$ cat src/rtl/updown_sweep_ctrl.sv
// Sweep sequencer for the 8-bit up/down counter: ramp or ping-pong between latched bounds,
// repeated for a programmed number of passes, with start/busy/done/err handshake.
module updown_sweep_ctrl #(
    parameter int unsigned WIDTH  = 8,
    parameter int unsigned PASS_W = 4
) (
    input  logic              clk,
    input  logic              rst_n,
    input  logic              start,
    input  logic              abort,
    input  logic [WIDTH-1:0]  lo,
    input  logic [WIDTH-1:0]  hi,
    input  logic              mode,
    input  logic [PASS_W-1:0] passes,
    output logic [WIDTH-1:0]  count,
    output logic              dir_up,
    output logic              busy,
    output logic              done,
    output logic              err
);

    typedef enum logic [1:0] {StIdle, StUp, StDown, StDone} state_e;

    state_e              state_q, state_d;
    logic [WIDTH-1:0]    count_q, count_d;
    logic [WIDTH-1:0]    lo_q, lo_d;
    logic [WIDTH-1:0]    hi_q, hi_d;
    logic                mode_q, mode_d;
    logic                endless_q, endless_d;
    logic [PASS_W-1:0]   remaining_q, remaining_d;
    logic                err_q, err_d;
    logic                pass_done;

    always_comb begin
        state_d     = state_q;
        count_d     = count_q;
        lo_d        = lo_q;
        hi_d        = hi_q;
        mode_d      = mode_q;
        endless_d   = endless_q;
        remaining_d = remaining_q;
        err_d       = 1'b0;
        pass_done   = 1'b0;

        unique case (state_q)
            StIdle: begin
                if (start) begin
                    if (lo <= hi) begin
                        lo_d        = lo;
                        hi_d        = hi;
                        mode_d      = mode;
                        endless_d   = (passes == '0);
                        remaining_d = passes;
                        count_d     = lo;
                        state_d     = StUp;
                    end else begin
                        err_d = 1'b1;
                    end
                end
            end
            StUp: begin
                if (abort) begin
                    state_d = StIdle;
                end else if (count_q != hi_q) begin
                    count_d = count_q + 1'b1;
                end else if (mode_q && (hi_q != lo_q)) begin
                    state_d = StDown;
                    count_d = hi_q - 1'b1;
                end else begin
                    pass_done = 1'b1;
                end
            end
            StDown: begin
                if (abort) begin
                    state_d = StIdle;
                end else if (count_q != lo_q) begin
                    count_d = count_q - 1'b1;
                end else begin
                    pass_done = 1'b1;
                end
            end
            StDone: begin
                state_d = StIdle;
            end
            default: begin
                state_d = StIdle;
            end
        endcase

        if (pass_done) begin
            if (!endless_q && (remaining_q == PASS_W'(1))) begin
                state_d = StDone;
            end else begin
                if (!endless_q) begin
                    remaining_d = remaining_q - 1'b1;
                end
                state_d = StUp;
                // Ping-pong restarts at lo+1 since lo was just shown at the bottom turn.
                count_d = (mode_q && (lo_q != hi_q)) ? lo_q + 1'b1 : lo_q;
            end
        end
    end

    always_ff @(posedge clk or negedge rst_n) begin
        if (!rst_n) begin
            state_q     <= StIdle;
            count_q     <= '0;
            lo_q        <= '0;
            hi_q        <= '0;
            mode_q      <= 1'b0;
            endless_q   <= 1'b0;
            remaining_q <= '0;
            err_q       <= 1'b0;
        end else begin
            state_q     <= state_d;
            count_q     <= count_d;
            lo_q        <= lo_d;
            hi_q        <= hi_d;
            mode_q      <= mode_d;
            endless_q   <= endless_d;
            remaining_q <= remaining_d;
            err_q       <= err_d;
        end
    end

    assign count  = count_q;
    assign dir_up = (state_q != StDown);
    assign busy   = (state_q == StUp) || (state_q == StDown);
    assign done   = (state_q == StDone);
    assign err    = err_q;

endmodule

$ cat config.mk
export PLATFORM = ihp-sg13g2
export DESIGN_NAME = updown_sweep_ctrl
export DESIGN_NICKNAME = d
export VERILOG_FILES = /design/src/rtl/updown_sweep_ctrl.sv
export SDC_FILE = /design/constraint.sdc
export NUM_CORES = 1
export LEC_CHECK = 0
export ABC_AREA = 1
export BUFFER_PORTS_ARGS = -buffer_cell sg13g2_buf_2
export CAP_MARGIN = 25
export CORE_MARGIN = 24
export CORE_UTILIZATION = 25
export CTS_CLUSTER_SIZE = 7
export DETAILED_ROUTE_END_ITERATION = 6
export PLACE_DENSITY = 0.48
export RECOVER_POWER = 100
export SLEW_MARGIN = 20
export SYNTH_ARGS = -nofsm -noshare
export SYNTH_HDL_FRONTEND = slang
export SYNTH_SLANG_ARGS = --single-unit
$ cat constraint.sdc
create_clock -name clk -period 1.75 [get_ports clk]
set_input_delay 0.175 -clock clk [delete_from_list [all_inputs] [get_ports clk]]
set_output_delay 0.175 -clock clk [all_outputs]
set_load 0.01 [all_outputs]
* Word-level counts from Yosys, hierarchy flattened *
Cells that the tools add are included.

word-level totals
  flip-flop bits (word level) = 33
  input bits = 25
  output and inout bits = 12
  word-level logic and storage cells = 72

operators by class
  add/subtract/negate cells = 5
  magnitude comparators = 1
  equal/unequal tests = 14
  muxes and demuxes = 35
  reduce and logical (&&, ||, !) cells = 9

operators by type and width
  kind                 count
  $mux 8               10
  $ne 8x8->1           4
  $mux 4               6
  $pmux 8 s3           1
  $add 8x1->8 const B  2
  $mux 2               8
  $sub 8x1->8 const B  2
  $ne 3x3->1 const B   3
  $le 8x8->1           1
  $mux 1               8
  $ne 4x4->1 const B   2
  $pmux 2 s4           1
  $reduce_and 5->1     1
  $eq 2x2->1 const B   2
  $eq 4x1->1 const B   1
  $logic_not 4->1      1
  $sub 4x1->4 const B  1
  $logic_and 1x1->1    3
  $reduce_and 3->1     1
  $eq 2x1->1 const B   1
  $logic_not 2->1      1
  $ne 2x2->1 const B   1
  $pmux 1 s2           1
  $logic_not 1->1      1
  $logic_or 1x1->1     1

* Depth between registers and ports, before layout *
Gate-level depths: netlist (run 1).

  depth in word-level cells = 8
  gate-level depth with buffers = 16
  depth with buffers taken out = 16

* Least setup slack after synthesis (run 1) *
Ideal clock, no wire load.

  path kind = reg2reg
  start point = register count_q[4], in the netlist count[4]
  end point = register count_q[7], in the netlist count[7]
  setup time = 118 ps
  arrival = 1230 ps
  required time = 1632 ps
  path slack = 402 ps
  stages on the path, launching flop included = 14
  buffers on the path = 1
  clock period less this slack = 1348 ps
  cells stage by stage = dfrbpq_1 -> buf_16 -> xnor2_1 -> nand2_1 -> nand2b_2 -> inv_2 -> nand2_2 -> nor2_2 -> nand3_1 -> nand3_1 -> nand2_1 -> nor2b_1 -> nand2_2 -> nor2b_2

on the way
  longest elaborated chain between the ends = 6
  elaborated cells on any way between the ends = 16
  those cells by class = 2 x add/sub; 2 x eq/ne; 12 x mux

ends and longest elaborated chain
  item                                 RTL line  source
  from (decl)                          25        logic [WIDTH-1:0] count_q, count_d;
  from (signal assigned)               116       count_q <= count_d;
  $sub 8x1->8 (tied with other cells)  77        count_d = count_q - 1'b1;
  $mux 8, on equally long branches     76, 64
  $mux 8, on equally long branches     74, 62
  $pmux 8 s3                           45        unique case (state_q)
  $mux 8                               91        if (!endless_q && (remaining_q == PASS_W'(1))) begin
  $mux 8 (*)                           90        if (pass_done) begin
  net count_d[7]                       25

The timed path passes the listed nets; every way through them passes the cells marked *.
A chain may end at the register's enable or synchronous reset.

* Worst setup path after layout (run 1) *
  start point = input lo[2]
  end point = register remaining_q[3]

on the way
  longest elaborated chain between the ends = 7

ends and longest elaborated chain
  item                  RTL line  source
  from (decl)           11        input logic [WIDTH-1:0] lo,
  $le 8x8->1 (*)        48        if (lo <= hi) begin
  $mux 4 (*)            48
  $mux 4 (*)            47        if (start) begin
  $mux 4 (*)            45
  $mux 4                94        if (!endless_q) begin
  $mux 4                91
  $mux 4 (*)            90
  net remaining_d[3]    30        logic [PASS_W-1:0] remaining_q, remaining_d;
  to (signal assigned)  121       remaining_q <= remaining_d;
  to (decl)             30

Marked as above.

==> results of run 1 <==
[how the worst max path moves through the flow]
stage             start             end  slack, ps  depth (start not counted)
2_1_floorplan  count[4]        count[7]        400                         13
3_3_place_gp      hi[6]        count[5]        150                         15
3_5_place_dp      hi[6]        count[1]        120                         14
4_1_cts         lo_q[0]        count[4]        220                         11
5_1_grt         lo_q[0]  remaining_q[1]         30                         11
6_report          lo[2]  remaining_q[3]        210                         15
[cells by family after synthesis]
kind of cell           after synthesis
XOR/XNOR                            32
multiplexers                         1
AND/OR/NAND/NOR                    211
buffers and inverters               75
AO/OA/AOI/OAI                       79
flip-flops                          33
[Yosys cell counts, types with 4 or more instances]
library cell  count  area share
dfrbpq_1         33        0.30
a21oi_1          31       0.053
a22oi_1           5       0.010
nor2b_1           5      0.0085
xor2_1            6       0.016
nor3_1            9       0.015
nor2_1           41       0.056
buf_4             7       0.019
nand2_2          13       0.027
buf_8             6       0.027
nand3_1          26       0.044
o21ai_1          40       0.068
nand2b_1          9       0.015
xnor2_1          26       0.071
nor3_2            4       0.012
nand4_1           4      0.0082
inv_1            50       0.051
inv_2             5      0.0068
nand2_1          84        0.11
nor2_2            8       0.016
[registers in the layout, summed over array words and instances (netlist names)]
signal	count
count	8
err	1
lo_q	8
remaining_q	4
mode_q	1
endless_q	1
state_q	2
hi_q	8
[critical path: cells and delay by family]
family | cells | cell delay [ps]
and+or+nand+nor | 8 | 700
buffers and inverters | 3 | 420
xor gates and xnor gates | 1 | 100
AOI/OAI and AO/OA | 3 | 180
[area by class of cell]
type	count	area (um^2)
inverter	57	324.8
fill	1454	14660
clock inverter	7	38.10
multi-input combinational	323	3003
clock buffer	9	212.3
sequential	33	1617
timing repair buffer	66	553.4
[per-stage QoR]
step | setup slack (ps) | power (mW)
after detailed placement | 124.5 | 3.503
after CTS | 223.3 | 4.145
after floorplan | 402.4 | 3.186
after global routing | 31.20 | 4.374
final | 212.8 | 4.069
after global placement | 152.9 | 3.529
[power breakdown]
group	switching (mW)	internal (mW)
combinational	0.978	0.687
clock	0.236	0.389
sequential	0.292	1.49
[layer usage]
metal | global-route usage | routed length [um] | part of all wire
Metal5 | 0 | 0 | 0
Metal4 | 0 | 319 | 0.025
Metal3 | 0.08074 | 6189 | 0.49
Metal2 | 0.1112 | 6231 | 0.49
==> flow_metrics.py, run 1 <==
metrics = {
    "clocking": {
        "clkTransAtPathRegs_ps": 30,
        "cts.sinks": 33,
        "cts_hold_buf": 0,
        "cts_made_buffers": 9,
        "cts_resized": 0,
        "cts.path.max_buffers": 2,
        "cts-root-buf": "buf_8",
        "h-tree-depth": 3,
        "postCtsSetupBuffers": 0,
        "clk_latency_ps": 170,
        "cts_tree": "built",
    },
    "job": {
        "cap_violations": 0,
    },
    "synthesis": {
        "synth.distinct_cells": 31,
        "synth_comb_area_leader": "simple AND/OR/NAND/NOR gates",
        "yosys.area_share.simple": 0.3380,
        "postSynthAreaPerCell_um2": 12.36,
        "syn_area_mm2": 0.005325,
        "yosys.area_share.xor_xnor": 0.08723,
        "ys_warn_count": 1,
        "synth_compound_area_frac": 0.1383,
        "synth_cells": 431,
        "synthMuxAreaShare": 0.003407,
        "ys.flop_type": "dfrbpq_1",
        "synth-seq-cells": 33,
        "ys_seq_area_frac": 0.3036,
        "syn_nets": 456,
    },
    "place": {
        "io_buffers": 36,
        "dpl.cell_count": 479,
        "placed_area_mm2": 0.005563,
        "place_congestion": 0.4652,
        "dp_hpwl_um": 10640,
    },
    "layout": {
        "layout.cells.non_filler": 495,
        "drive_gt1_frac": 0.1313,
        "antenna_cells": 0,
        "nNetsFinal": 515,
        "syn2layout_area_growth_pct": 7.939,
        "post-route-util": 0.2817,
        "most-common-layout-cells": "nand2_1 (87), inv_1 (58), nor2_1 (41), buf_1 (41), o21ai_1 (40)",
        "final_common_cell": "nand2_1",
        "design_area_mm2": 0.005748,
    },
    "sta": {
        "final_hold_viol_count": 0,
        "worstMarginPinSlew_ps": 271.6,
        "rsz0062_at_grt": "no",
        "drv_fanout": 0,
        "hold_ws_ps": 197.8,
        "setup_viol": 0,
        "setup_tns_ps": 0,
        "fin_worst_skew_ps": 3.478,
        "period_share": 0.8784,
        "fmax_ghz": 0.6505,
        "maxSlewViolCount": 0,
        "max-slew-margin-rel": 0.8917,
        "min_period_ps": 1537,
    },
    "worst_setup_path": {
        "rr_startpoint": "lo_q[0]",
        "path_cells": "buf_2 > xor2_1 > nor3_1 > nand2_1 > nand2_1 > nand2_1 > nand2_1 > nand2_1 > nand2_1 > buf_1 > buf_1 > nor2_1 > a21oi_1 > o21ai_1 > o21ai_1",
        "crit_path_top_delay_cell": "buf_1",
        "worstRegToRegCells": 11,
        "start_kind": "primary input",
        "critPathMaxStageDelay_ps": 180,
        "crit_type": "primary input to register",
        "required_ps": 1790,
        "worstReg2RegEnd": "remaining_q[1]",
        "path_max_fanout": 7,
        "r2r_slack_ps": 220,
        "cpMostUsedCell": "nand2_1",
        "end_kind": "register",
        "cp_data_arrival_time_ps": 1580,
    },
    "grt": {
        "grt_max_degree": 9,
        "grt_pass1_vias": 3019,
        "grt_remaining_overflow": 0,
        "grt_pass1_wl_um": 19560,
        "antenna_found_initial": 0,
        "grt_usage": 0.04720,
    },
    "drt": {
        "ant_nets": 0,
        "wl_per_cell_um": 25.74,
        "num_vias": 2905,
        "drtIter0Drc": 125,
        "first_pass_iters": 4,
        "via_per_inst": 5.869,
        "drc": 0,
        "drt_wl_total_um": 12740,
    },
    "outcome": {
        "outcome": "complete, no violations",
    },
    "power_and_ir_drop": {
        "p_leak_nw": 929.1,
        "powerDensity_mw_per_mm2": 707.9,
        "vdd_ir_drop_max_mv": 9.678,
    },
    "floorplanning": {
        "die_h_um": 194.0,
        "io_pins": 37,
        "core_mm2": 0.02041,
        "taps": 0,
        "start_util": 0.2609,
        "rows": 37,
        "die_area_mm2": 0.03762,
        "die_w_um": 194.0,
    },
    "hold_path": {
        "hold_path_startpoint": "mode",
        "min_to": "mode_q",
        "whs_path_depth": 2,
        "hold_path.class": "primary input to register",
    },
}
Note: power is estimated with default switching activity, not from simulation.
==> run 2, diff against run 1 <==
--- a/config.mk
+++ b/config.mk
@@ -10,10 +10,9 @@
 export CAP_MARGIN = 25
 export CORE_MARGIN = 24
 export CORE_UTILIZATION = 25
-export CTS_CLUSTER_SIZE = 7
+export CTS_CLUSTER_SIZE = 4
 export DETAILED_ROUTE_END_ITERATION = 6
 export PLACE_DENSITY = 0.48
-export RECOVER_POWER = 100
 export SLEW_MARGIN = 20
 export SYNTH_ARGS = -nofsm -noshare
 export SYNTH_HDL_FRONTEND = slang
==> constraint.sdc (replaced) <==
create_clock -name clk -period 1.54 [get_ports clk]
set_input_delay 0.154 -clock clk [delete_from_list [all_inputs] [get_ports clk]]
set_output_delay 0.154 -clock clk [all_outputs]
set_load 0.01 [all_outputs]
==> flow_metrics.py, run 2 (same netlist as run 1, synthesis figures left out) <==
metrics = {
    "grt": {
        "grt_max_degree": 9,
        "antenna_found_initial": 0,
        "grt_pass1_wl_um": 19460,
        "grt_usage": 0.04688,
        "grt_pass1_vias": 2963,
        "grt_remaining_overflow": 0,
    },
    "place": {
        "placed_area_mm2": 0.005648,
        "dpl.cell_count": 491,
        "place_congestion": 0.4658,
        "dp_hpwl_um": 10860,
        "io_buffers": 36,
    },
    "sta": {
        "worstMarginPinSlew_ps": 234.8,
        "final_hold_viol_count": 0,
        "setup_viol": 0,
        "setup_tns_ps": 0,
        "min_period_ps": 1456,
        "maxSlewViolCount": 0,
        "period_share": 0.9454,
        "drv_fanout": 0,
        "max-slew-margin-rel": 0.9064,
        "fin_worst_skew_ps": 3.005,
        "fmax_ghz": 0.6869,
    },
    "floorplanning": {
        "die_area_mm2": 0.03762,
        "rows": 37,
        "die_h_um": 194.0,
        "start_util": 0.2609,
        "die_w_um": 194.0,
        "io_pins": 37,
        "core_mm2": 0.02041,
        "taps": 0,
    },
    "drt": {
        "num_vias": 2906,
        "drtIter0Drc": 153,
        "drt_wl_total_um": 12830,
        "via_per_inst": 5.709,
        "wl_per_cell_um": 25.20,
        "drc": 0,
        "ant_nets": 0,
        "first_pass_iters": 4,
    },
    "worst_setup_path": {
        "path_max_fanout": 5,
        "worstRegToRegCells": 11,
        "start_kind": "register",
        "cp-startpoint": "count[0]",
        "worstReg2RegEnd": "count[7]",
        "r2r_slack_ps": 80,
        "required_ps": 1600,
        "cp_data_arrival_time_ps": 1510,
        "crit_type": "register to register",
        "rr_startpoint": "count[0]",
        "crit_end": "count[7]",
        "end_kind": "register",
    },
    "power_and_ir_drop": {
        "p_leak_nw": 913.3,
        "p_comb_frac": 0.424,
        "powerDensity_mw_per_mm2": 801.6,
        "clkPwrFrac": 0.149,
        "p_int_mw": 3.062,
        "switching_power_mw": 1.728,
        "sequentialPowerShare": 0.428,
        "switching_share": 0.3607,
        "vdd_ir_drop_max_mv": 18.59,
    },
    "layout": {
        "fill_cells": 1470,
        "drive_gt1_frac": 0.2181,
        "most-common-layout-cells": "nand2_1 (83), inv_1 (56), o21ai_1 (40)",
        "syn2layout_area_growth_pct": 12.23,
        "nNetsFinal": 529,
        "design_area_mm2": 0.005977,
        "layout.cells.non_filler": 509,
        "antenna_cells": 0,
        "final_common_cell": "nand2_1",
    },
    "clocking": {
        "clkTransAtPathRegs_ps": 30,
        "cts.path.max_buffers": 2,
        "cts_tree": "built",
        "cts_made_buffers": 9,
        "h-tree-depth": 3,
        "cts_hold_buf": 0,
        "cts-root-buf": "buf_8",
        "clk_latency_ps": 170,
        "cts.sinks": 33,
    },
    "hold_path": {
        "hold_path.class": "primary input to register",
    },
    "outcome": {
        "outcome": "complete, no violations",
    },
    "job": {
        "cap_violations": 0,
    },
}
## run 2: cell types whose count changed in the layout (fill, tap and decap cells not counted), moves of 2 or more
cell	delta
nor2_1	-3
buf_1	-6
nor2_2	+3
inv_1	-2
dfrbpq_2	+15
nand2_1	-4
nand2_2	+4
dfrbpq_1	-15
buf_4	+4
buf_2	+16
## run 2: worst min-delay path by stage
stage               startpoint        to  slack [ps]  cells past startpoint
finish                    mode    mode_q         180                      2
global route              mode    mode_q         170                      2
CTS                       mode    mode_q         160                      2
detailed placement      mode_q    mode_q         340                      1
global placement        mode_q    mode_q         340                      1
floorplan                rst_n  count[0]         250                      0
## run 2: stage by stage
step / utilization / total power [mW] / setup slack (ps) / hold slack, ps
2_1_floorplan: - / 3.620 / 192.4 / 251.0
3_3_place_gp: 0.2768 / 3.988 / 21.75 / 337.7
3_5_place_dp: 0.2768 / 4.005 / -23.35 / 341.6
4_1_cts: 0.2890 / 4.726 / 32.16 / 163.6
5_1_grt: 0.2929 / 5.138 / -22.68 / 167.6
6_report: 0.2929 / 4.791 / 84.12 / 176.0
## run 2: area by class of cell
| cell class | instances | area, um^2 | share of cell area |
|---|---|---|---|
| multi-input combinational | 323 | 3037 | 0.5082 |
| timing repair buffer | 80 | 713.1 | 0.1193 |
| clock buffer | 9 | 212.3 | 0.03552 |
| clock inverter | 7 | 38.10 | 0.006375 |
| sequential | 33 | 1644 | 0.2750 |
| inverter | 57 | 332.0 | 0.05556 |
## run 2: critical path, cell delays in order (launching register included)
cell	delay [ps]
dfrbpq_2	210
buf_8	90
nor2_2	90
nand2_2	100
nor4_2	150
nand4_1	240
nand2b_1	130
nand2_1	40
nand3_1	80
nor2b_2	70
nand2_2	50
nor2b_2	80
## run 2: power groups by stage
| stage | logic [mW] | registers [mW] | clock network (mW) |
|---|---|---|---|
| 2_1_floorplan | 1.70 | 1.92 | 0 |
| 3_5_place_dp | 1.98 | 2.03 | 0 |
| 4_1_cts | 1.99 | 2.02 | 0.721 |
| 3_3_place_gp | 1.97 | 2.02 | 0 |
| 5_1_grt | 2.27 | 2.10 | 0.763 |
| 6_report | 2.03 | 2.05 | 0.712 |
## run 2: per-layer routing
| layer | GRT usage | wire length (um) | share of wire |
|---|---|---|---|
| Metal5 | 0 | 0 | 0 |
| Metal2 | 0.1102 | 6515 | 0.51 |
| Metal3 | 0.07999 | 6107 | 0.48 |
| Metal4 | 0.0004798 | 204 | 0.016 |
## run 2: repair_timing
item | CTS | global route
resized for setup | 0 | 23
setup buffers | 0 | 2
setup endpoints to repair | 0 | 10
